This run uses the ASAP7 PDK with modified .lib files. The gates' delay, capacitance and power values were changed, so the results differ from those of the original ASAP7. The other PDK files (.lef, .gds, wire RC) are unchanged.

**src/rtl/mem_rw_arbiter_pkg.sv**
```systemverilog
// mem_rw_arbiter_pkg: shared types and constants for the IFU/LSU memory port arbiter.
package mem_rw_arbiter_pkg;

  typedef enum logic [1:0] {
    MEM_ARB_IDLE  = 2'd0,
    MEM_ARB_ISSUE = 2'd1,
    MEM_ARB_WAIT  = 2'd2
  } arb_state_e;

  typedef enum logic {
    MEM_OWNER_IFU = 1'b0,
    MEM_OWNER_LSU = 1'b1
  } owner_e;

  // Size code for a full 64-bit beat; every fetch reads a whole beat.
  localparam logic [2:0] MEM_SIZE_D = 3'b011;

  // Select the 32-bit instruction word out of a 64-bit beat by address bit 2.
  function automatic logic [31:0] pick_word(input logic hi, input logic [63:0] beat);
    return hi ? beat[63:32] : beat[31:0];
  endfunction

endpackage

```
**src/rtl/mem_rw_arbiter_if.sv**
```systemverilog
// mem_rw_arbiter_if: IFU, LSU and RAM-side signals of the memory port arbiter.
// slave  = the arbiter's view, master = the view of the masters and RAM model.
interface mem_rw_arbiter_if #(
  parameter int AW = 64,
  parameter int DW = 64
);
  logic          ifu_req_valid_i;
  logic [AW-1:0] ifu_req_addr_i;
  logic          ifu_req_ready_o;
  logic          ifu_resp_valid_o;
  logic [31:0]   ifu_resp_instr_o;

  logic          lsu_req_valid_i;
  logic          lsu_req_wen_i;
  logic [AW-1:0] lsu_req_addr_i;
  logic [DW-1:0] lsu_req_wdata_i;
  logic [7:0]    lsu_req_wmask_i;
  logic [2:0]    lsu_req_size_i;
  logic          lsu_req_ready_o;
  logic          lsu_resp_valid_o;
  logic [DW-1:0] lsu_resp_data_o;

  logic          ram_rw_cen_o;
  logic          ram_rw_wen_o;
  logic [AW-1:0] ram_rw_addr_o;
  logic [DW-1:0] ram_rw_wdata_o;
  logic [7:0]    ram_rw_wmask_o;
  logic [2:0]    ram_rw_size_o;
  logic          ram_rw_ready_i;
  logic [DW-1:0] ram_rw_data_i;

  modport slave (
    input  ifu_req_valid_i, ifu_req_addr_i,
    output ifu_req_ready_o, ifu_resp_valid_o, ifu_resp_instr_o,
    input  lsu_req_valid_i, lsu_req_wen_i, lsu_req_addr_i, lsu_req_wdata_i,
    input  lsu_req_wmask_i, lsu_req_size_i,
    output lsu_req_ready_o, lsu_resp_valid_o, lsu_resp_data_o,
    output ram_rw_cen_o, ram_rw_wen_o, ram_rw_addr_o, ram_rw_wdata_o,
    output ram_rw_wmask_o, ram_rw_size_o,
    input  ram_rw_ready_i, ram_rw_data_i
  );

  modport master (
    output ifu_req_valid_i, ifu_req_addr_i,
    input  ifu_req_ready_o, ifu_resp_valid_o, ifu_resp_instr_o,
    output lsu_req_valid_i, lsu_req_wen_i, lsu_req_addr_i, lsu_req_wdata_i,
    output lsu_req_wmask_i, lsu_req_size_i,
    input  lsu_req_ready_o, lsu_resp_valid_o, lsu_resp_data_o,
    input  ram_rw_cen_o, ram_rw_wen_o, ram_rw_addr_o, ram_rw_wdata_o,
    input  ram_rw_wmask_o, ram_rw_size_o,
    output ram_rw_ready_i, ram_rw_data_i
  );

endinterface

```
**src/rtl/mem_arb_pick.sv**
```systemverilog
// mem_arb_pick: one-hot grant selection between IFU and LSU while the arbiter is idle.
// MEM_ARB_RR_EN defined: round-robin on ties with a 1-bit last-grant pointer.
// MEM_ARB_RR_EN undefined: fixed LSU-over-IFU priority, no state.
module mem_arb_pick (
  input  logic clk,
  input  logic rst_n,
  input  logic ifu_valid,
  input  logic lsu_valid,
  input  logic idle,
  output logic ifu_gnt,
  output logic lsu_gnt
);

`ifdef MEM_ARB_RR_EN
  // 1 = LSU received the most recent grant; resets to "IFU last" so the first tie goes to LSU.
  logic last_lsu;

  // Tie goes to whichever master was not granted last.
  always_comb begin
    ifu_gnt = 1'b0;
    lsu_gnt = 1'b0;
    if (idle) begin
      if (ifu_valid && lsu_valid) begin
        lsu_gnt = ~last_lsu;
        ifu_gnt = last_lsu;
      end else begin
        lsu_gnt = lsu_valid;
        ifu_gnt = ifu_valid;
      end
    end
  end

  // Remember the owner of every grant.
  always_ff @(posedge clk) begin
    if (!rst_n) begin
      last_lsu <= 1'b0;
    end else if (ifu_gnt || lsu_gnt) begin
      last_lsu <= lsu_gnt;
    end
  end
`else
  // Clock and reset only feed the round-robin pointer.
  logic unused_clk_rst;
  assign unused_clk_rst = clk ^ rst_n;

  // LSU always wins so an in-flight load/store never starves behind fetch.
  always_comb begin
    lsu_gnt = idle && lsu_valid;
    ifu_gnt = idle && ifu_valid && !lsu_valid;
  end
`endif

endmodule

```
**src/rtl/mem_rw_arbiter.sv**
```systemverilog
// mem_rw_arbiter: merges IFU fetches and LSU loads/stores onto the single ram_rw port.
// One access at a time through IDLE -> ISSUE -> WAIT; all RAM-side outputs registered.
// Optional MEM_ARB_RR_EN selects round-robin arbitration inside mem_arb_pick.
module mem_rw_arbiter
  import mem_rw_arbiter_pkg::*;
#(
  parameter int AW = 64,
  parameter int DW = 64
) (
  input logic             clk,
  input logic             rst_n,
  mem_rw_arbiter_if.slave bus
);

  arb_state_e    state;
  owner_e        owner;
  logic          idle;
  logic          ifu_gnt;
  logic          lsu_gnt;
  logic          req_wen;
  logic [AW-1:0] req_addr;
  logic [DW-1:0] req_wdata;
  logic [7:0]    req_wmask;
  logic [2:0]    req_size;

  // Gating with rst_n keeps both readies low while reset is held, even though
  // state only returns to IDLE on the reset edge.
  assign idle = rst_n && (state == MEM_ARB_IDLE);

  mem_arb_pick u_pick (
    .clk       (clk),
    .rst_n     (rst_n),
    .ifu_valid (bus.ifu_req_valid_i),
    .lsu_valid (bus.lsu_req_valid_i),
    .idle      (idle),
    .ifu_gnt   (ifu_gnt),
    .lsu_gnt   (lsu_gnt)
  );

  assign bus.ifu_req_ready_o = ifu_gnt;
  assign bus.lsu_req_ready_o = lsu_gnt;

  // Request fields of the winning master; a fetch is always a full-beat read.
  always_comb begin
    req_wen   = 1'b0;
    req_addr  = bus.ifu_req_addr_i;
    req_wdata = '0;
    req_wmask = '0;
    req_size  = MEM_SIZE_D;
    if (lsu_gnt) begin
      req_wen   = bus.lsu_req_wen_i;
      req_addr  = bus.lsu_req_addr_i;
      req_wdata = bus.lsu_req_wdata_i;
      req_wmask = bus.lsu_req_wmask_i;
      req_size  = bus.lsu_req_size_i;
    end
  end

  // Access sequencer: latch the grant, pulse cen once, wait for ready, respond to the owner.
  always_ff @(posedge clk) begin
    if (!rst_n) begin
      state                <= MEM_ARB_IDLE;
      owner                <= MEM_OWNER_IFU;
      bus.ram_rw_cen_o     <= 1'b0;
      bus.ram_rw_wen_o     <= 1'b0;
      bus.ram_rw_addr_o    <= '0;
      bus.ram_rw_wdata_o   <= '0;
      bus.ram_rw_wmask_o   <= '0;
      bus.ram_rw_size_o    <= '0;
      bus.ifu_resp_valid_o <= 1'b0;
      bus.ifu_resp_instr_o <= '0;
      bus.lsu_resp_valid_o <= 1'b0;
      bus.lsu_resp_data_o  <= '0;
    end else begin
      bus.ifu_resp_valid_o <= 1'b0;
      bus.lsu_resp_valid_o <= 1'b0;
      case (state)
        MEM_ARB_IDLE: begin
          if (ifu_gnt || lsu_gnt) begin
            bus.ram_rw_cen_o   <= 1'b1;
            bus.ram_rw_wen_o   <= req_wen;
            bus.ram_rw_addr_o  <= req_addr;
            bus.ram_rw_wdata_o <= req_wdata;
            bus.ram_rw_wmask_o <= req_wmask;
            bus.ram_rw_size_o  <= req_size;
            owner              <= lsu_gnt ? MEM_OWNER_LSU : MEM_OWNER_IFU;
            state              <= MEM_ARB_ISSUE;
          end
        end
        MEM_ARB_ISSUE: begin
          bus.ram_rw_cen_o <= 1'b0;
          state            <= MEM_ARB_WAIT;
        end
        MEM_ARB_WAIT: begin
          if (bus.ram_rw_ready_i) begin
            state <= MEM_ARB_IDLE;
            if (owner == MEM_OWNER_LSU) begin
              bus.lsu_resp_valid_o <= 1'b1;
              if (!bus.ram_rw_wen_o) begin
                bus.lsu_resp_data_o <= bus.ram_rw_data_i;
              end
            end else begin
              bus.ifu_resp_valid_o <= 1'b1;
              bus.ifu_resp_instr_o <= pick_word(bus.ram_rw_addr_o[2], bus.ram_rw_data_i);
            end
          end
        end
        default: begin
          state <= MEM_ARB_IDLE;
        end
      endcase
    end
  end

endmodule
```
**src/flat_wrapper.sv**
```systemverilog
// flat-port wrapper written by rule: the top's interface ports become plain ports
module mem_rw_arbiter_flat import mem_rw_arbiter_pkg::*;
#(
  parameter int AW = 64,
  parameter int DW = 64
)
  (clk, rst_n, bus_ifu_req_valid_i, bus_ifu_req_addr_i, bus_ifu_req_ready_o, bus_ifu_resp_valid_o, bus_ifu_resp_instr_o, bus_lsu_req_valid_i, bus_lsu_req_wen_i, bus_lsu_req_addr_i, bus_lsu_req_wdata_i, bus_lsu_req_wmask_i, bus_lsu_req_size_i, bus_lsu_req_ready_o, bus_lsu_resp_valid_o, bus_lsu_resp_data_o, bus_ram_rw_cen_o, bus_ram_rw_wen_o, bus_ram_rw_addr_o, bus_ram_rw_wdata_o, bus_ram_rw_wmask_o, bus_ram_rw_size_o, bus_ram_rw_ready_i, bus_ram_rw_data_i);
  mem_rw_arbiter_if #(.AW(AW), .DW(DW)) bus_i ();
  input logic clk;
  input logic rst_n;
  input wire logic [$bits(bus_i.ifu_req_valid_i)-1:0] bus_ifu_req_valid_i;
  input wire logic [$bits(bus_i.ifu_req_addr_i)-1:0] bus_ifu_req_addr_i;
  output wire logic [$bits(bus_i.ifu_req_ready_o)-1:0] bus_ifu_req_ready_o;
  output wire logic [$bits(bus_i.ifu_resp_valid_o)-1:0] bus_ifu_resp_valid_o;
  output wire logic [$bits(bus_i.ifu_resp_instr_o)-1:0] bus_ifu_resp_instr_o;
  input wire logic [$bits(bus_i.lsu_req_valid_i)-1:0] bus_lsu_req_valid_i;
  input wire logic [$bits(bus_i.lsu_req_wen_i)-1:0] bus_lsu_req_wen_i;
  input wire logic [$bits(bus_i.lsu_req_addr_i)-1:0] bus_lsu_req_addr_i;
  input wire logic [$bits(bus_i.lsu_req_wdata_i)-1:0] bus_lsu_req_wdata_i;
  input wire logic [$bits(bus_i.lsu_req_wmask_i)-1:0] bus_lsu_req_wmask_i;
  input wire logic [$bits(bus_i.lsu_req_size_i)-1:0] bus_lsu_req_size_i;
  output wire logic [$bits(bus_i.lsu_req_ready_o)-1:0] bus_lsu_req_ready_o;
  output wire logic [$bits(bus_i.lsu_resp_valid_o)-1:0] bus_lsu_resp_valid_o;
  output wire logic [$bits(bus_i.lsu_resp_data_o)-1:0] bus_lsu_resp_data_o;
  output wire logic [$bits(bus_i.ram_rw_cen_o)-1:0] bus_ram_rw_cen_o;
  output wire logic [$bits(bus_i.ram_rw_wen_o)-1:0] bus_ram_rw_wen_o;
  output wire logic [$bits(bus_i.ram_rw_addr_o)-1:0] bus_ram_rw_addr_o;
  output wire logic [$bits(bus_i.ram_rw_wdata_o)-1:0] bus_ram_rw_wdata_o;
  output wire logic [$bits(bus_i.ram_rw_wmask_o)-1:0] bus_ram_rw_wmask_o;
  output wire logic [$bits(bus_i.ram_rw_size_o)-1:0] bus_ram_rw_size_o;
  input wire logic [$bits(bus_i.ram_rw_ready_i)-1:0] bus_ram_rw_ready_i;
  input wire logic [$bits(bus_i.ram_rw_data_i)-1:0] bus_ram_rw_data_i;
  assign bus_i.ifu_req_valid_i = bus_ifu_req_valid_i;
  assign bus_i.ifu_req_addr_i = bus_ifu_req_addr_i;
  assign bus_ifu_req_ready_o = bus_i.ifu_req_ready_o;
  assign bus_ifu_resp_valid_o = bus_i.ifu_resp_valid_o;
  assign bus_ifu_resp_instr_o = bus_i.ifu_resp_instr_o;
  assign bus_i.lsu_req_valid_i = bus_lsu_req_valid_i;
  assign bus_i.lsu_req_wen_i = bus_lsu_req_wen_i;
  assign bus_i.lsu_req_addr_i = bus_lsu_req_addr_i;
  assign bus_i.lsu_req_wdata_i = bus_lsu_req_wdata_i;
  assign bus_i.lsu_req_wmask_i = bus_lsu_req_wmask_i;
  assign bus_i.lsu_req_size_i = bus_lsu_req_size_i;
  assign bus_lsu_req_ready_o = bus_i.lsu_req_ready_o;
  assign bus_lsu_resp_valid_o = bus_i.lsu_resp_valid_o;
  assign bus_lsu_resp_data_o = bus_i.lsu_resp_data_o;
  assign bus_ram_rw_cen_o = bus_i.ram_rw_cen_o;
  assign bus_ram_rw_wen_o = bus_i.ram_rw_wen_o;
  assign bus_ram_rw_addr_o = bus_i.ram_rw_addr_o;
  assign bus_ram_rw_wdata_o = bus_i.ram_rw_wdata_o;
  assign bus_ram_rw_wmask_o = bus_i.ram_rw_wmask_o;
  assign bus_ram_rw_size_o = bus_i.ram_rw_size_o;
  assign bus_i.ram_rw_ready_i = bus_ram_rw_ready_i;
  assign bus_i.ram_rw_data_i = bus_ram_rw_data_i;
  mem_rw_arbiter #(.AW(AW), .DW(DW)) u_core (.clk(clk), .rst_n(rst_n), .bus(bus_i));
endmodule
```
**config.mk**
```make
export PLATFORM = asap7
export DESIGN_NAME = mem_rw_arbiter_flat
export DESIGN_NICKNAME = d
export VERILOG_FILES = /design/src/rtl/mem_rw_arbiter_pkg.sv /design/src/rtl/mem_rw_arbiter_if.sv /design/src/rtl/mem_arb_pick.sv /design/src/rtl/mem_rw_arbiter.sv /design/src/flat_wrapper.sv
export SDC_FILE = /design/constraint.sdc
export NUM_CORES = 1
export LEC_CHECK = 0
export ABC_AREA = 1
export BUFFER_PORTS_ARGS = -buffer_cell BUFx4_ASAP7_75t_R
export CAP_MARGIN = 30
export CORE_MARGIN = 1.5
export CORE_UTILIZATION = 53
export CORNER = WC
export CTS_CLUSTER_SIZE = 25
export DETAILED_ROUTE_END_ITERATION = 7
export PLACE_DENSITY = 0.88
export SYNTH_ARGS = -nofsm -noshare
export SYNTH_HDL_FRONTEND = slang
export SYNTH_HIERARCHICAL = 1
export SYNTH_MINIMUM_KEEP_SIZE = 0
export SYNTH_SLANG_ARGS = --single-unit
export WC_NLDM_LIB_FILES = /design/modified/asap7sc7p5t_AO_RVT_SS_nldm_211120.lib /design/modified/asap7sc7p5t_INVBUF_RVT_SS_nldm_220122.lib /design/modified/asap7sc7p5t_OA_RVT_SS_nldm_211120.lib /design/modified/asap7sc7p5t_SIMPLE_RVT_SS_nldm_211120.lib /design/modified/asap7sc7p5t_SEQ_RVT_SS_nldm_220123.lib
```
**constraint.sdc**
```tcl
# times in ps, capacitances in fF
create_clock -name clk -period 490 [get_ports clk]
set_clock_uncertainty 15 [all_clocks]
set_input_delay 98 -clock clk [delete_from_list [all_inputs] [get_ports clk]]
set_output_delay 98 -clock clk [all_outputs]
set_load 10 [all_outputs]
```
**asap7_excerpts/config.mk**
```make
# Some lines of asap7/config.mk
# The design's config.mk overrides what is set with ?=.
export DONT_USE_CELLS          = *x1p*_ASAP7* *xp*_ASAP7*
export DONT_USE_CELLS          += SDF* ICG*
export IO_PLACER_H             ?= M4
export IO_PLACER_V             ?= M5
export MIN_ROUTING_LAYER       ?= M2
export MIN_CLK_ROUTING_LAYER   ?= M4
export MAX_ROUTING_LAYER       ?= M7
```
**asap7_excerpts/tech.lef**
```lef
# Some lines of asap7/lef/asap7_tech_1x_201209.lef
LAYER M1
  TYPE ROUTING ;
  DIRECTION VERTICAL ;
  PITCH 0.036 ;
  WIDTH 0.018 ;
END M1
LAYER M2
  TYPE ROUTING ;
  DIRECTION HORIZONTAL ;
  WIDTH 0.018 ;
  PITCH 0.045 0.036 ;
END M2
LAYER M3
  TYPE ROUTING ;
  DIRECTION VERTICAL ;
  PITCH 0.036 ;
  WIDTH 0.018 ;
END M3
LAYER M4
  TYPE ROUTING ;
  DIRECTION HORIZONTAL ;
  PITCH 0.048 ;
  WIDTH 0.024 ;
END M4
LAYER M5
  TYPE ROUTING ;
  DIRECTION VERTICAL ;
  PITCH 0.048 ;
  WIDTH 0.024 ;
END M5
LAYER M6
  TYPE ROUTING ;
  DIRECTION HORIZONTAL ;
  PITCH 0.064 ;
  WIDTH 0.032 ;
END M6
LAYER M7
  TYPE ROUTING ;
  DIRECTION VERTICAL ;
  PITCH 0.064 ;
  WIDTH 0.032 ;
  TYPE ROUTING ;
  DIRECTION VERTICAL ;
END M7
# Some lines of asap7/lef/asap7sc7p5t_28_R_1x_220121a.lef
SITE asap7sc7p5t
  CLASS CORE ;
  SIZE 0.054 BY 0.270 ;
END asap7sc7p5t
```
**asap7_excerpts/setRC.tcl**
```tcl
# Some lines of asap7/setRC.tcl
# Resistance in kohm and capacitance in fF, per um of wire. Final timing uses extracted values instead.
set_layer_rc -layer M2 -resistance 4.62311E-02 -capacitance 1.84542E-01
set_layer_rc -layer M3 -resistance 3.63251E-02 -capacitance 1.53955E-01
set_layer_rc -layer M4 -resistance 2.03083E-02 -capacitance 1.89434E-01
set_layer_rc -layer M5 -resistance 1.93005E-02 -capacitance 1.71593E-01
set_layer_rc -layer M6 -resistance 1.18619E-02 -capacitance 1.76146E-01
set_layer_rc -layer M7 -resistance 1.25311E-02 -capacitance 1.47030E-01
set_wire_rc -signal -resistance 3.23151E-02 -capacitance 1.73323E-01
set_wire_rc -clock -resistance 5.13971E-02 -capacitance 1.44549E-01
```
**asap7_excerpts/modified/cells.lib**
```liberty
/* modified .lib (not the original values) */
/* An excerpt, not the whole library; the values are the modified ones that the flow read. Cells:
   for some kinds of gate, the type with the most total area after synthesis of run 1. Some cells of
   the worst setup path after layout of run 1 are included. Some of that path's arcs have their
   delay table, with only the index points near the path's slews and loads. Further tables are
   examples, with their first few index points only. All files have the units and conditions of the
   first. Everything else is left out. */
/* /design/modified/asap7sc7p5t_AO_RVT_SS_nldm_211120.lib (modified) */
library (asap7sc7p5t_AO_RVT_SS_nldm_211120) {
  delay_model : table_lookup;
  capacitive_load_unit (1,ff);
  leakage_power_unit : "1pW";
  time_unit : "1ps";
  voltage_unit : "1V";
  nom_voltage : 0.63;
  lu_table_template (delay_template_7x7_x1) {
    variable_1 : input_net_transition;
    variable_2 : total_output_net_capacitance;
  }
  cell (AOI21x1_ASAP7_75t_R) {
    area : 0.11664;
    leakage_power () {
      value : 1953.47;
    }
    pin (Y) {
      direction : output;
      function : "(!A1 * !B) + (!A2 * !B)";
      timing () {
        related_pin : "A1";
        timing_sense : negative_unate;
        timing_type : combinational;
        cell_rise (delay_template_7x7_x1) {
          index_1 ("5, 10");
          index_2 ("0.36, 0.72");
          values ( \
            "9.6356, 11.6022", \
            "10.5867, 12.5676" \
          );
        }
      }
    }
    pin (A1) {
      direction : input;
      capacitance : 1.29711;
    }
    pin (A2) {
      direction : input;
      capacitance : 1.11554;
    }
    pin (B) {
      direction : input;
      capacitance : 1.3436;
    }
  }
}
/* /design/modified/asap7sc7p5t_INVBUF_RVT_SS_nldm_220122.lib (modified) */
library (asap7sc7p5t_INVBUF_RVT_SS_nldm_211120) {
  lu_table_template (delay_template_7x7_x1) {
    variable_1 : input_net_transition;
    variable_2 : total_output_net_capacitance;
  }
  cell (BUFx2_ASAP7_75t_R) {
    area : 0.0729;
    leakage_power () {
      value : 1678.45;
    }
    pin (Y) {
      direction : output;
      function : "A";
    }
    pin (A) {
      direction : input;
      capacitance : 0.612865;
    }
  }
  cell (BUFx4_ASAP7_75t_R) {
    area : 0.10206;
    pin (Y) {
      direction : output;
      function : "A";
      timing () {
        related_pin : "A";
        timing_sense : positive_unate;
        timing_type : combinational;
        cell_fall (delay_template_7x7_x1) {
          index_1 ("20, 40, 80");
          index_2 ("5.76, 11.52");
          values ( \
            "30.7491, 36.2341", \
            "35.2678, 40.7514", \
            "43.8059, 49.289" \
          );
        }
      }
    }
    pin (A) {
      direction : input;
      capacitance : 0.618776;
    }
  }
  cell (INVx1_ASAP7_75t_R) {
    area : 0.04374;
    leakage_power () {
      value : 1131.45;
    }
    pin (Y) {
      direction : output;
      function : "!A";
    }
    pin (A) {
      direction : input;
      capacitance : 0.844998;
    }
  }
  cell (INVx4_ASAP7_75t_R) {
    area : 0.08748;
    pin (Y) {
      direction : output;
      function : "!A";
      timing () {
        related_pin : "A";
        timing_sense : negative_unate;
        timing_type : combinational;
        cell_fall (delay_template_7x7_x1) {
          index_1 ("20, 40");
          index_2 ("5.76, 11.52, 23.04");
          values ( \
            "10.2911, 14.6637, 23.2414", \
            "14.0218, 19.3021, 27.8458" \
          );
        }
      }
    }
    pin (A) {
      direction : input;
      capacitance : 3.16957;
    }
  }
}
/* /design/modified/asap7sc7p5t_OA_RVT_SS_nldm_211120.lib (modified) */
library (asap7sc7p5t_OA_RVT_SS_nldm_211120) {
  lu_table_template (delay_template_7x7_x1) {
    variable_1 : input_net_transition;
    variable_2 : total_output_net_capacitance;
  }
  power_lut_template (power_template_7x7_x1) {
    variable_1 : input_transition_time;
    variable_2 : total_output_net_capacitance;
  }
  cell (OAI21x1_ASAP7_75t_R) {
    area : 0.11664;
    leakage_power () {
      value : 2367.42;
    }
    pin (Y) {
      direction : output;
      function : "(!A1 * !A2) + (!B)";
      timing () {
        related_pin : "A1";
        timing_sense : negative_unate;
        timing_type : combinational;
        cell_rise (delay_template_7x7_x1) {
          index_1 ("5, 10, 20");
          index_2 ("0.72, 1.44");
          values ( \
            "9.21838, 12.0709", \
            "10.079, 12.9179", \
            "11.9245, 14.7706" \
          );
        }
      }
      internal_power () {
        related_pin : "B";
        when : "(!A1 * A2)";
        rise_power (power_template_7x7_x1) {
          index_1 ("5, 10");
          index_2 ("0.72, 1.44, 2.88");
          values ( \
            "0.393073, 0.397991, 0.402306", \
            "0.386086, 0.390993, 0.397951" \
          );
        }
      }
    }
    pin (A1) {
      direction : input;
      capacitance : 1.4601;
    }
    pin (A2) {
      direction : input;
      capacitance : 1.2416;
    }
    pin (B) {
      direction : input;
      capacitance : 1.65794;
    }
  }
}
/* /design/modified/asap7sc7p5t_SIMPLE_RVT_SS_nldm_211120.lib (modified) */
library (asap7sc7p5t_SIMPLE_RVT_SS_nldm_211120) {
  lu_table_template (delay_template_7x7_x1) {
    variable_1 : input_net_transition;
    variable_2 : total_output_net_capacitance;
  }
  power_lut_template (power_template_7x7_x1) {
    variable_1 : input_transition_time;
    variable_2 : total_output_net_capacitance;
  }
  cell (AND3x1_ASAP7_75t_R) {
    area : 0.08748;
    leakage_power () {
      value : 1477.64;
    }
    pin (Y) {
      direction : output;
      function : "(A * B * C)";
      timing () {
        related_pin : "A";
        timing_sense : positive_unate;
        timing_type : combinational;
        cell_rise (delay_template_7x7_x1) {
          index_1 ("5, 10, 20");
          index_2 ("0.72, 1.44");
          values ( \
            "32.6866, 38.6328", \
            "33.9204, 39.8316", \
            "36.7486, 42.6771" \
          );
        }
      }
    }
    pin (A) {
      direction : input;
      capacitance : 0.625482;
    }
    pin (B) {
      direction : input;
      capacitance : 0.582692;
    }
    pin (C) {
      direction : input;
      capacitance : 0.581791;
    }
  }
  cell (NAND2x1_ASAP7_75t_R) {
    area : 0.08748;
    leakage_power () {
      value : 968.905;
    }
    pin (Y) {
      direction : output;
      function : "(!A) + (!B)";
      internal_power () {
        related_pin : "B";
        rise_power (power_template_7x7_x1) {
          index_1 ("5, 10");
          index_2 ("0.72, 1.44");
          values ( \
            "0.159479, 0.164467", \
            "0.152929, 0.159175" \
          );
        }
      }
    }
    pin (A) {
      direction : input;
      capacitance : 1.03589;
    }
    pin (B) {
      direction : input;
      capacitance : 1.03538;
    }
  }
  cell (NAND2x2_ASAP7_75t_R) {
    area : 0.1458;
    pin (Y) {
      direction : output;
      function : "(!A) + (!B)";
      timing () {
        related_pin : "A";
        timing_sense : negative_unate;
        timing_type : combinational;
        cell_rise (delay_template_7x7_x1) {
          index_1 ("40, 80");
          index_2 ("1.44, 2.88");
          values ( \
            "17.7611, 21.4034", \
            "23.8628, 28.8778" \
          );
        }
      }
    }
    pin (A) {
      direction : input;
      capacitance : 2.00617;
    }
    pin (B) {
      direction : input;
      capacitance : 2.14026;
    }
  }
  cell (NOR2x1_ASAP7_75t_R) {
    area : 0.08748;
    leakage_power () {
      value : 2231.67;
    }
    pin (Y) {
      direction : output;
      function : "(!A * !B)";
      timing () {
        related_pin : "A";
        timing_sense : negative_unate;
        timing_type : combinational;
        cell_rise (delay_template_7x7_x1) {
          index_1 ("5, 10");
          index_2 ("0.72, 1.44, 2.88");
          values ( \
            "11.4347, 15.2477, 22.7907", \
            "12.773, 16.6143, 24.1883" \
          );
        }
      }
    }
    pin (A) {
      direction : input;
      capacitance : 1.12825;
    }
    pin (B) {
      direction : input;
      capacitance : 1.14678;
    }
  }
  cell (OR3x1_ASAP7_75t_R) {
    area : 0.08748;
    leakage_power () {
      value : 1922.78;
    }
    pin (Y) {
      direction : output;
      function : "(A) + (B) + (C)";
      timing () {
        related_pin : "A";
        timing_sense : positive_unate;
        timing_type : combinational;
        cell_rise (delay_template_7x7_x1) {
          index_1 ("5, 10, 20");
          index_2 ("0.72, 1.44");
          values ( \
            "11.358, 14.2353", \
            "12.3876, 15.2792", \
            "14.4411, 17.3173" \
          );
        }
      }
    }
    pin (A) {
      direction : input;
      capacitance : 0.807293;
    }
    pin (B) {
      direction : input;
      capacitance : 0.751027;
    }
    pin (C) {
      direction : input;
      capacitance : 0.751793;
    }
  }
}
/* /design/modified/asap7sc7p5t_SEQ_RVT_SS_nldm_220123.lib (modified) */
library (asap7sc7p5t_SEQ_RVT_SS_nldm_220123) {
  lu_table_template (delay_template_7x7) {
    variable_1 : input_net_transition;
    variable_2 : total_output_net_capacitance;
  }
  power_lut_template (passive_power_template_7x1) {
    variable_1 : input_transition_time;
  }
  cell (DFFHQNx1_ASAP7_75t_R) {
    area : 0.2916;
    leakage_power () {
      value : 4061.23;
    }
    pin (QN) {
      direction : output;
      function : "IQN";
      timing () {
        related_pin : "CLK";
        timing_sense : non_unate;
        timing_type : rising_edge;
        cell_fall (delay_template_7x7) {
          index_1 ("10, 20, 40");
          index_2 ("5.76, 11.52");
          values ( \
            "67.8296, 86.8579", \
            "70.0359, 89.0307", \
            "74.2047, 93.2336" \
          );
        }
      }
    }
    pin (CLK) {
      direction : input;
      capacitance : 0.647625;
      internal_power () {
        when : "(!D * !QN)";
        fall_power (passive_power_template_7x1) {
          index_1 ("5, 10");
          values ( \
            "0.550588, 0.548023" \
          );
        }
      }
    }
    pin (D) {
      direction : input;
      capacitance : 0.760853;
    }
    ff (IQN,IQNN) {
      clocked_on : "CLK";
      next_state : "!D";
    }
  }
}
```
The following results are with the modified .lib, not the original.
; ---- After elaboration in Yosys (flattened, before gate mapping)
; Cells that the tools add are included.
[word_totals]
reg_bits = 242
[op_classes]
eq_ne = 4
mux = 14
n_bitwise = 2
n_reduce_logical = 14
[op_table]
columns = operator, n
row1 = 64-bit 2-to-1 mux, 2
row2 = 32-bit 2-to-1 mux, 1
row3 = 8-bit 2-to-1 mux, 1
row4 = 2-bit case mux with 3 select lines, 1
row5 = 2-bit AND reduction, 3
row6 = 3-bit AND reduction, 2
row7 = 1-bit 2-to-1 mux, 5
row8 = 1-bit logical AND, 4
row9 = 2-bit 2-to-1 mux, 2
row10 = 2-bit != test (second input constant), 2
row11 = 4-bit AND reduction, 1
row12 = 3-bit 2-to-1 mux, 1
row13 = 2-bit by 1-bit equality test with 1-bit output (second input constant), 1
row14 = 2-bit equality test (second input constant), 1
row15 = 2-bit zero test, 1
row16 = 1-bit NOT, 2
row17 = 1-bit case mux with 2 select lines, 1
row18 = 2-bit nonzero test, 1
row19 = 1-bit zero test, 1
row20 = 1-bit logical OR, 1

; ---- Depth between registers and ports, before layout
; Gate-level depths: netlist of run 1.
[logic_depth]
word_depth = 7
mapped_depth = 15
ltp_nobuf = 10

; ---- Cells and area by module
; The synthesis of run 1 kept the hierarchy.
[modules_own_cells]
columns = module, instances, cells_per_inst, area_each_um2
row1 = mem_rw_arbiter, 1, 1655, 195.751
row2 = mem_arb_pick, 1, 4, 0.423

; ---- Worst setup path after synthesis of run 1
; OpenSTA, ideal clock, no wires.
[synth_path]
kind = input port to flip-flop
start = input port rst_n
end = register u_core/bus.ram_rw_addr_o[14] (netlist name)
setup_ps = 17.9
t_arrival_ps = 397.9
setup_slack_ps = 59.2
path_stages = 13
path_buffers = 5
cell_sequence = BUFx2 BUFx2 NAND2x1 INVx1 NAND2x1 INVx1 BUFx3 NOR2x2 NOR2x1 BUFx5 BUFx4f NOR2x1 NOR2x1
[synth_between]
word_cells_on_any_way = 7
cone_classes = mux: 1 / reduce/logical: 6
[synth_lines]
columns = element, line_no
row1 = "start, declared", flat_wrapper.sv:10  ; input logic rst_n;
row2 = 1-bit logical AND *, mem_rw_arbiter.sv:28  ; assign idle = rst_n && (state == MEM_ARB_IDLE);
row3 = named net u_core.idle, mem_rw_arbiter.sv:17  ; logic idle;
row4 = 1-bit logical AND *, mem_arb_pick.sv:48  ; lsu_gnt = idle && lsu_valid;
row5 = named net bus_lsu_req_ready_o, flat_wrapper.sv:22  ; output wire logic [$bits(bus_i.lsu_req_ready_o)-1:0] bus_lsu_req_ready_o;
row6 = 1-bit logical OR, mem_rw_arbiter.sv:79  ; if (ifu_gnt || lsu_gnt) begin
row7 = 2-bit AND reduction (no source line), --
; The timed path passes the listed nets; every way through them passes the cells marked *.
; A chain may end at the register's enable or synchronous reset.

; ---- Worst setup path in the final report of run 1
[layout_path]
start = register u_core.state[1]
end = output port bus_lsu_req_ready_o
[layout_between]
elab_chain_cells = 3
[layout_lines]
columns = element, line_no
row1 = "start, declared", mem_rw_arbiter.sv:15  ; arb_state_e state;
row2 = "start signal, assigned", mem_rw_arbiter.sv:62  ; state <= MEM_ARB_IDLE;
row3 = "start signal, assigned", mem_rw_arbiter.sv:87  ; state <= MEM_ARB_ISSUE;
row4 = "start signal, assigned", mem_rw_arbiter.sv:92  ; state <= MEM_ARB_WAIT;
row5 = 2-bit zero test, mem_rw_arbiter.sv:28
row6 = 1-bit logical AND, mem_rw_arbiter.sv:28
row7 = named net u_core.idle, mem_rw_arbiter.sv:17
row8 = 1-bit logical AND, mem_arb_pick.sv:48
row9 = "end, declared", flat_wrapper.sv:22
; The timed path passes the listed nets, and every way through them passes these cells.

; ---- Cells and area after synthesis of run 1, for the excerpt's cell types
[synth_cells_by_type]
columns = lib_cell, n, total_area_um2
row1 = DFFHQNx1, 242, 70.567
row2 = OAI21x1, 258, 30.093
row3 = NAND2x1, 280, 24.494
row4 = NOR2x1, 198, 17.321
row5 = AOI21x1, 140, 16.330
row6 = INVx1, 343, 15.003
row7 = BUFx2, 70, 5.103
row8 = NAND2x2, 3, 0.437
row9 = OR3x1, 3, 0.262
row10 = BUFx4, 1, 0.102
row11 = AND3x1, 1, 0.087
row12 = types not in the excerpt (12), 120, 16.373
row13 = all cells, 1659, 196.174

; ---- Cell delays on the worst setup path of the routed design of run 1
; With extracted wires. A load is pins plus wire; the timer also models wire resistance, so a delay can differ from the table's value at that load.
[layout_path_start]
kind = flip-flop to output port
launch_clk_at_ps = 91.0
[layout_arcs]
columns = lib_cell, arc, edge_in_out, input_wire_delay_ps, input_slew_ps, fanout, load_fF, arc_delay_ps, t_out_ps
row1 = DFFHQNx1, CLK -> QN, rise -> fall, 0.0, 16.3, 6, 6.80, 72.4, 163.4
row2 = NAND2x2, A -> Y, fall -> rise, 0.6, 57.6, 3, 2.85, 24.5, 188.6
row3 = INVx1, A -> Y, rise -> fall, 0.2, 26.7, 2, 3.41, 17.8, 206.5
row4 = NAND2x1, B -> Y, fall -> rise, 0.2, 24.6, 2, 2.36, 19.7, 226.5
row5 = INVx1, A -> Y, rise -> fall, 0.3, 30.5, 2, 3.02, 17.6, 244.3
row6 = NAND2x1, A -> Y, fall -> rise, 0.1, 22.5, 1, 3.23, 24.8, 269.2
row7 = INVx4, A -> Y, rise -> fall, 0.3, 38.0, 12, 15.19, 20.4, 289.9
row8 = BUFx4, A -> Y, fall -> fall, 2.6, 30.2, 1, 10.79, 36.3, 328.8
[layout_path_end]
t_arrival_ps = 331.6
required_ps = 377.0
setup_slack_ps = 45.4

The following results are with the modified .lib, not the original.
==> reports/qor.txt, run 1 <==
Clock H-tree levels: 1
Static Leakage: 3920 nW
combined buffer and inverter count along the critical path: 4
unrepaired setup endpoints after global routing: false
crit-path cells: NAND2x2 > INVx1 > NAND2x1 > INVx1 > NAND2x1 > INVx4 > BUFx4
class of the most critical setup path: reg -> out
Vias/cell: 6.57
number of iterations in the first detailed-routing pass: 4
crit share post-route: 0.907
slowest cell delay on critical path: 72 ps
Crit path arrival time: 332 ps
Peak supply drop: 0.00274 V
number of buffers added by the clock tree synthesis step: 31
distinct cell type count of the synthesized netlist: 23
instance count after placement with tap cells included: 2,224
die area: 495 sq um
post-cts hold buffer count: 0
sequential-to-total area share from yosys stat: 0.360
number of routed nets with antenna violations: 0
Max-Cap Viols: 0
pins over their slew limit: 0
Cell Area, Synth: 196 sq um
Total Routed Length: 5120 um
average cell area after synthesis: 0.118 sq um
area added between synthesis and finish: 29.5%
CTS Root Cell: BUFx4_ASAP7_75t_R
number of nets in the layout: 2,390
Synth Net Count: 1,932
GRT Residual Overflow: 0
number of buffers added on ports: 513
buffers from clock root to sink, at most: 3
number of failing setup endpoints in the final timing report: 0
Post-CTS Repair Setup Buffers: 0
post-cts gate resize count: 0
die height: 22.2 um
row count: 70
die span in x: 22.2 um
Antenna Diode Count: 0
number of global-route vias before repair: 14,500
initial core utilization: 0.540
remaining design rule violation count: 0
hold violation total from the final report: 0
Crit-path slowest cell: DFFHQNx1_ASAP7_75t_R
number of flip-flops and latches in the synthesized netlist: 242
power density over cell area: 6340 nW/um^2
critical path fanouts, max: 12
R2R depth: 11
transition time of the tightest slew-check pin: 316 ps
core box area: 363 sq um
cell family contributing the most delay on the critical path: buffers and inverters
warning count from the yosys run: 34
fraction of final layout cells with drive strength greater than 1: 0.287
TritonCTS clock tree: built
post-DP HPWL: 4000 um
number of cells on the worst hold path: 3
total number of vias: 15,000
DR iter-0 viols: 283
routed length per instance: 2.25 um
Reg clk slew, reported paths: 16 ps
Gate Count Post-Synth: 1,659
Finished Layout Cells: 2,280
reg-to-reg setup timing slack: 79 ps
CP startpoint kind: flop
IO Count: 514
Final Critical Period: 445 ps
setup tns final: 0 ps
final estimated routing congestion in global placement: 0.598
CTS sink count: 242
pin count of the biggest net entering global routing: 141
fmax: 2250 MHz
insertion delay of the later-clocked pin in the worst-skew pair: 92 ps
worst slew slack as a fraction of its limit: 0.0137
Stages on worst setup path: 7
overall power after layout: 0.00161 W
first-pass GRT wire length: 7840 um
worst min path class: in -> reg
capturing element type of the critical path: output port
critical path required time: 377 ps
status: completed
overall track demand over capacity in global routing: 0.122
[tightest hold or removal path, delay by kind of cell]
kind / cells / cell delay [ps]
buf+inv: 1 / 22
compound gates: 2 / 19
[state kept, by name, indices dropped and copies added (netlist names)]
name and count:
u_core/bus.ram_rw_wdata_o 64, u_core/bus.ram_rw_cen_o 1, u_core/bus.lsu_resp_data_o 64, u_core/bus.ram_rw_wen_o 1
u_core/bus.ram_rw_wmask_o 8, u_core/state 2, u_core/bus.ram_rw_addr_o 64, u_core/owner 1
u_core/bus.ifu_resp_valid_o 1, u_core/bus.ifu_resp_instr_o 32, u_core/bus.ram_rw_size_o 3, u_core/bus.lsu_resp_valid_o 1
[area by class of cell]
cell class	count	area, sq um
tap	140	4.08
inverter	346	15.3
clock buffer	54	7.95
sequential	242	70.6
clock inverter	2	0.160
multi-input combinational	954	100
timing repair buffer	542	55.6
fill	1772	109
[metrics by stage]
stage	hold WS (ps)	utilization	setup slack, ps	instance area (sq um)
3_3_place_gp	37.0	0.677	84.8	246
2_1_floorplan	35.7	-	59.2	196
6_report	21.4	0.699	45.4	254
4_1_cts	17.8	0.699	43.0	254
5_1_grt	13.3	0.699	29.6	254
3_5_place_dp	37.5	0.677	82.7	246
[worst paths after layout]
path                                                               start                                   endpoint
worst min register to register  u_core/bus.ram_rw_size_o[1]$_SDFFE_PN0P_   u_core/bus.ram_rw_size_o[1]$_SDFFE_PN0P_
worst max-delay path                        u_core/state[1]$_SDFFE_PN0P_                        bus_lsu_req_ready_o
worst min-delay path                               bus_lsu_req_size_i[1]   u_core/bus.ram_rw_size_o[1]$_SDFFE_PN0P_
worst max register to register              u_core/state[1]$_SDFFE_PN0P_  u_core/bus.ram_rw_addr_o[25]$_SDFFE_PN0P_
[kinds of logic after synthesis]
family / Yosys count / synth area share
and+or+nand+nor: 553 / 0.273
buffers and inverters: 463 / 0.129
AOI/OAI and AO/OA: 401 / 0.238
DFF: 242 / 0.360
[synth_stat cells]
| master | count | area (sq um) |
|---|---|---|
| AO21x1_ASAP7_75t_R | 1 | 0.0875 |
| OA211x2_ASAP7_75t_R | 1 | 0.117 |
| INVx1_ASAP7_75t_R | 343 | 15.0 |
| OA21x2_ASAP7_75t_R | 1 | 0.102 |
| NOR2x1_ASAP7_75t_R | 198 | 17.3 |
| BUFx4f_ASAP7_75t_R | 14 | 1.63 |
| OAI21x1_ASAP7_75t_R | 258 | 30.1 |
| NAND2x2_ASAP7_75t_R | 3 | 0.437 |
| BUFx2_ASAP7_75t_R | 70 | 5.10 |
| OR3x1_ASAP7_75t_R | 3 | 0.262 |
| BUFx5_ASAP7_75t_R | 2 | 0.233 |
| BUFx3_ASAP7_75t_R | 22 | 1.92 |
| NAND3x1_ASAP7_75t_R | 64 | 10.3 |
| INVx2_ASAP7_75t_R | 3 | 0.175 |
| AND3x1_ASAP7_75t_R | 1 | 0.0875 |
| NAND3x2_ASAP7_75t_R | 1 | 0.292 |
| NOR2x2_ASAP7_75t_R | 2 | 0.292 |
| NAND2x1_ASAP7_75t_R | 280 | 24.5 |
| BUFx6f_ASAP7_75t_R | 8 | 1.17 |
| DFFHQNx1_ASAP7_75t_R | 242 | 70.6 |
| AOI21x1_ASAP7_75t_R | 140 | 16.3 |
| OR2x2_ASAP7_75t_R | 1 | 0.0875 |
| BUFx4_ASAP7_75t_R | 1 | 0.102 |
[layout by cell type, fill, tap and decap left out, types with 2 or more instances in the layout]
cell type	netlist	final
NAND2x1_ASAP7_75t_R	280	280
BUFx2_ASAP7_75t_R	70	11
AOI21x1_ASAP7_75t_R	140	140
BUFx5_ASAP7_75t_R	2	6
OAI21x1_ASAP7_75t_R	258	258
BUFx3_ASAP7_75t_R	22	7
NAND2x2_ASAP7_75t_R	3	3
NOR2x2_ASAP7_75t_R	2	2
BUFx4_ASAP7_75t_R	1	529
BUFx6f_ASAP7_75t_R	8	13
INVx4_ASAP7_75t_R	0	2
DFFHQNx1_ASAP7_75t_R	242	241
BUFx8_ASAP7_75t_R	0	28
OR3x1_ASAP7_75t_R	3	3
INVx1_ASAP7_75t_R	343	340
INVx3_ASAP7_75t_R	0	2
INVx2_ASAP7_75t_R	3	3
NOR2x1_ASAP7_75t_R	198	198
NAND3x1_ASAP7_75t_R	64	64
[power by group]
part	switching, W	total, W	leakage [nW]	internal [W]
Clock	0.000216	0.000520	134	0.000304
Sequential	0.0000137	0.000628	817	0.000613
Combinational	0.000284	0.000463	2970	0.000176
Total	0.000513	0.00161	3920	0.00109
[routing by layer]
metal	share of wire	GRT usage	routed length (um)
M7	0	0	0
M6	0	0	0
M5	0.078	0.0550	400
M4	0.14	0.0732	715
M3	0.45	0.236	2320
M2	0.33	0.235	1690
Note: power is estimated with default switching activity, not from simulation.
==> run 2, diff against run 1 <==
Settings changed: ABC_AREA 1 to default, CORE_UTILIZATION 53 to 51, PLACE_DENSITY 0.88 to 0.87.
The following results are with the modified .lib, not the original.
==> run 2 against run 1 <==
Core utilization shrank 1.1 points. Area after synthesis shrank 10%. Clock power shrank 5.4%. Cell count shrank 13%. Non-clock buffer count grew 3. Routed wire length grew 0.31%. Design area shrank 7.8%. Total power shrank 4.3%. Worst setup slack gained 9.0 ps. Flip-flop and latch count is the same.
==> reports/qor.txt, run 2 <==
DR iter-0 viols: 290
Total Routed Length: 5140 um
average cell area after synthesis: 0.130 sq um
number of flip-flops and latches in the synthesized netlist: 242
most frequent standard cell in the layout excluding fill and tap cells: BUFx4_ASAP7_75t_R
largest area contributor in the netlist: DFFHQNx1_ASAP7_75t_R
switching power of the nets: 0.000458 W
worst min path class: in -> reg
sequential-to-total area share from yosys stat: 0.401
Gate power share: 0.268
hold violation total from the final report: 0
class of the most critical setup path: reg -> reg
core box area: 340 sq um
Crit-path slowest cell: BUFx2_ASAP7_75t_R
unrepaired setup endpoints after global routing: false
number of routed nets with antenna violations: 0
Antenna Diode Count: 0
crit share post-route: 0.889
die area: 465 sq um
post-DP HPWL: 3880 um
Max-Cap Viols: 0
number of buffers added on ports: 513
number of iterations in the first detailed-routing pass: 4
TritonCTS clock tree: built
number of nets in the layout: 2,097
instance count after placement with tap cells included: 1,927
number of buffers added by the clock tree synthesis step: 31
area share of the largest cell type after synthesis: 0.401
proportion of synthesized flip-flops having asynchronous set or reset: 0
buffers from clock root to sink, at most: 3
fmax: 2300 MHz
Reg clk slew, reported paths: 16 ps
cells taking the most area after synthesis: DFFHQNx1_ASAP7_75t_R, INVx1_ASAP7_75t_R, AOI221x1_ASAP7_75t_R, OA211x2_ASAP7_75t_R, AOI211x1_ASAP7_75t_R
fraction of final layout cells with drive strength greater than 1: 0.461
net switching fraction of the power: 0.297
critical path fanouts, max: 65
critical path required time: 550 ps
area added between synthesis and finish: 33.1%
IO Count: 514
initial core utilization: 0.517
Post-synth top cells: INVx1_ASAP7_75t_R, DFFHQNx1_ASAP7_75t_R, AND2x2_ASAP7_75t_R
pins over their slew limit: 0
GRT Residual Overflow: 0
crit-path cells: BUFx2 > AND4x1 > BUFx5 > AOI221x1
capturing element type of the critical path: flop
die height: 21.6 um
overall track demand over capacity in global routing: 0.128
status: completed
Gate Count Post-Synth: 1,358
die span in x: 21.6 um
distinct cell type count of the synthesized netlist: 25
Clk pwr share: 0.319
insertion delay of the later-clocked pin in the worst-skew pair: 91 ps
CP startpoint kind: flop
Synth Net Count: 1,631
cell with the most instances after synthesis: INVx1_ASAP7_75t_R
total number of vias: 13,800
Peak supply drop: 0.00211 V
setup tns final: 0 ps
pin count of the biggest net entering global routing: 85
largest registers: u_core/bus.lsu_resp_data_o: 64 flops, u_core/bus.ram_rw_addr_o: 64 flops, u_core/bus.ram_rw_wdata_o: 64 flops
transition time of the tightest slew-check pin: 257 ps
post-cts gate resize count: 0
Finished Layout Cells: 1,977
Static Leakage: 3740 nW
power density over cell area: 6590 nW/um^2
Cell Area, Synth: 176 sq um
CTS sink count: 242
cell family contributing the most delay on the critical path: buffers and inverters
warning count from the yosys run: 34
remaining design rule violation count: 0
worst slew slack as a fraction of its limit: 0.196
internal power: 0.00108 W
Final Critical Period: 436 ps
slowest cell delay on critical path: 111 ps
Crit path arrival time: 496 ps
dominant register cell in the synthesized netlist: DFFHQNx1_ASAP7_75t_R
Vias/cell: 7.00
Clock H-tree levels: 1
commonest cells after routing, fill and taps aside: BUFx4_ASAP7_75t_R, INVx1_ASAP7_75t_R, DFFHQNx1_ASAP7_75t_R
final estimated routing congestion in global placement: 0.613
Post-CTS Repair Setup Buffers: 0
row count: 68
number of global-route vias before repair: 13,200
CTS Root Cell: BUFx4_ASAP7_75t_R
number of failing setup endpoints in the final timing report: 0
post-cts hold buffer count: 0
combined buffer and inverter count along the critical path: 2
first-pass GRT wire length: 7560 um
routed length per instance: 2.60 um
portion of total power attributed to sequential cells: 0.413
run 2: path summary, 6_finish.rpt:
path                                              from                                          end  slack (ps)  cells past startpoint
min reg2reg  u_core/bus.ram_rw_addr_o[24]$_SDFFE_PN0P_    u_core/bus.ram_rw_addr_o[24]$_SDFFE_PN0P_          44                      1
max                       u_core/state[0]$_SDFFE_PN0P_  u_core/bus.lsu_resp_data_o[62]$_SDFFE_PN0P_          54                      4
min                               bus_ram_rw_data_i[3]   u_core/bus.lsu_resp_data_o[3]$_SDFFE_PN0P_          31                      3
max reg2reg               u_core/state[0]$_SDFFE_PN0P_  u_core/bus.lsu_resp_data_o[62]$_SDFFE_PN0P_          54                      4
run 2: routing by layer:
metal  routed length (um)  vias up  track usage
M1                      -     5304            -
M2                   1700     7089        0.258
M3                   2190     1081        0.232
M4                    789      354       0.0826
M5                    452        8       0.0616
M6                      2        2            0
M7                      0        -            0
run 2: logic make-up (layout without fill, tap and decap cells):
family	after synthesis	after routing	synth area share
buf+inv	495	978	0.146
compound gates	371	371	0.327
simple gates	250	250	0.126
flops	242	242	0.401
run 2: power groups by stage:
stage	logic (W)	clock network (W)	registers, W
after floorplan	0.000286	0	0.000648
after global placement	0.000412	0	0.000650
after detailed placement	0.000414	0	0.000650
after CTS	0.000415	0.000494	0.000636
after global routing	0.000426	0.000510	0.000637
final	0.000414	0.000492	0.000636
run 2: stage by stage:
stage,setup slack (ps),utilization,total power (W),area [sq um],hold slack [ps]
final,54.4,0.688,0.00154,234,31.3
after CTS,66.3,0.688,0.00155,234,27.3
after floorplan,85.6,-,0.000934,176,41.6
after global placement,69.9,0.667,0.00106,227,43.1
after detailed placement,65.9,0.667,0.00106,227,43.0
after global routing,57.9,0.688,0.00157,234,25.4
run 2: area by class of cell:
type                       instances  area (sq um)
clock buffer                      49          7.38
clock inverter                     1        0.0583
fill                            1638           106
inverter                         383          16.9
multi-input combinational        621          79.7
sequential                       242          70.6
tap                              136          3.97
timing repair buffer             545          55.6
run 2: tightest hold or removal path: cells and delay by family:
family                 cells  cell delay, ps
AND/OR/NAND/NOR            1              12
AO/OA/AOI/OAI              1              17
buffers and inverters      1              21
==> run 3, diff against run 2 <==
Settings changed: GPL_TIMING_DRIVEN from default to 0.
The following results are with the modified .lib, not the original.
==> run 3 against run 2 <==
Fmax shrank 1.1%. Clock-buffer cell count rose by 4. Non-clock buffer count rose by 80. Die area unchanged. Total power is 2.2% higher. Register-to-register slack better by 40 ps. First-iteration DRC count shrank 5.5%. Global-route usage up 0.45 points. Via count rose by 2.5%.
==> reports/qor.txt, run 3 (synthesis gave the netlist of run 2 again) <==
initial core utilization: 0.517
transition time of the tightest slew-check pin: 74.2 ps
most frequent standard cell in the layout excluding fill and tap cells: BUFx4_ASAP7_75t_R
insertion delay of the later-clocked pin in the worst-skew pair: 89 ps
critical path required time: 377 ps
critical path fanouts, max: 10
overall track demand over capacity in global routing: 0.132
first-pass GRT wire length: 7730 um
Final Critical Period: 440 ps
crit share post-route: 0.899
post-cts gate resize count: 0
Max-Cap Viols: 0
GRT Residual Overflow: 0
Crit path arrival time: 327 ps
die height: 21.6 um
remaining design rule violation count: 0
buffers from clock root to sink, at most: 3
die area: 465 sq um
fmax: 2270 MHz
GR Util M2: 0.273
Vias/cell: 6.88
largest registers: u_core/bus.lsu_resp_data_o: 64 flops, u_core/bus.ram_rw_addr_o: 64 flops, u_core/bus.ram_rw_wdata_o: 64 flops
worst slew slack as a fraction of its limit: 0.768
final estimated routing congestion in global placement: 0.611
number of failing setup endpoints in the final timing report: 0
CTS Root Cell: BUFx4_ASAP7_75t_R
Clock H-tree levels: 1
row count: 68
Post-CTS Repair Setup Buffers: 0
CP startpoint kind: flop
final core area utilization: 0.706
TritonCTS clock tree: built
M3 routing resource usage after global routing: 0.245
pin count of the biggest net entering global routing: 15
IO Count: 514
Static Leakage: 3840 nW
number of routed nets with antenna violations: 0
Peak supply drop: 0.00225 V
number of nets in the layout: 2,177
number of buffers added on ports: 513
unrepaired setup endpoints after global routing: false
area added between synthesis and finish: 36.5%
M4 usage in global routing: 0.0761
post-DP HPWL: 4310 um
layer with the highest usage: M2
pins over their slew limit: 0
fraction of final layout cells with drive strength greater than 1: 0.483
CTS sink count: 242
commonest cells after routing, fill and taps aside: BUFx4_ASAP7_75t_R, INVx1_ASAP7_75t_R, DFFHQNx1_ASAP7_75t_R
worst min path class: in -> reg
number of global-route vias before repair: 13,500
core box area: 340 sq um
number of buffers added by the clock tree synthesis step: 31
capturing element type of the critical path: output port
Reg clk slew, reported paths: 17 ps
number of iterations in the first detailed-routing pass: 4
status: completed
total number of vias: 14,200
power density over cell area: 6560 nW/um^2
hold violation total from the final report: 0
Total Routed Length: 5300 um
fill count: 1,644
DR iter-0 viols: 274
class of the most critical setup path: reg -> out
routed length per instance: 2.57 um
die span in x: 21.6 um
setup tns final: 0 ps
Antenna Diode Count: 0
post-cts hold buffer count: 0
[run 3: metal layers]
layer / share of wire / wire (um) / vias up
M1: - / - / 5468
M2: 0.34 / 1800 / 7259
M6: 0.00094 / 5 / 4
M5: 0.083 / 439 / 4
M3: 0.43 / 2260 / 1110
M4: 0.15 / 785 / 335
M7: 0 / 0 / -
[run 3: final timing paths]
check	startpoint	to	slack, ps	cells after the start
hold reg to reg	u_core/bus.ram_rw_addr_o[46]$_SDFFE_PN0P_	u_core/bus.ram_rw_addr_o[46]$_SDFFE_PN0P_	43	1
hold / removal	bus_ram_rw_data_i[12]	u_core/bus.lsu_resp_data_o[12]$_SDFFE_PN0P_	33	3
setup / recovery	u_core/state[0]$_SDFFE_PN0P_	bus_ifu_req_ready_o	50	4
setup reg to reg	u_core/state[0]$_SDFFE_PN0P_	u_core/bus.ram_rw_addr_o[22]$_SDFFE_PN0P_	94	9
[run 3: worst max-delay path: stages (launching register included)]
cell                  delay (ps)
DFFHQNx1_ASAP7_75t_R          60
BUFx3_ASAP7_75t_R             35
AND3x1_ASAP7_75t_R            51
AND3x2_ASAP7_75t_R            53
BUFx4_ASAP7_75t_R             34
[run 3: final cells by class]
cell class	count	area, sq um	area share
plain buffers	112	8.89	0.0370
clock buffers	53	7.84	0.0327
clock inverters	1	0.117	0.000486
inverters	383	16.8	0.0699
multi-input cells	621	79.7	0.332
flip-flops and latches	242	70.6	0.294
well taps	136	3.97	0.0165
repair buffers	513	52.4	0.218
[run 3: per-stage QoR]
step | hold slack (ps) | instance area [sq um] | power [W] | std cells | setup WS, ps
2_1_floorplan | 41.6 | 176 | 0.000934 | 1358 | 85.6
3_5_place_dp | 43.0 | 232 | 0.00108 | 2007 | 73.7
5_1_grt | 27.4 | 240 | 0.00161 | 2061 | 34.6
4_1_cts | 30.3 | 240 | 0.00158 | 2061 | 45.8
6_report | 33.0 | 240 | 0.00158 | 2061 | 49.6
3_3_place_gp | 43.3 | 232 | 0.00107 | 2007 | 75.4
[run 3: power breakdown]
group / total, W / switching, W / internal (W)
Sequential: 0.000636 / 0.0000209 / 0.000615
Combinational: 0.000428 / 0.000233 / 0.000191
Clock: 0.000511 / 0.000211 / 0.000300
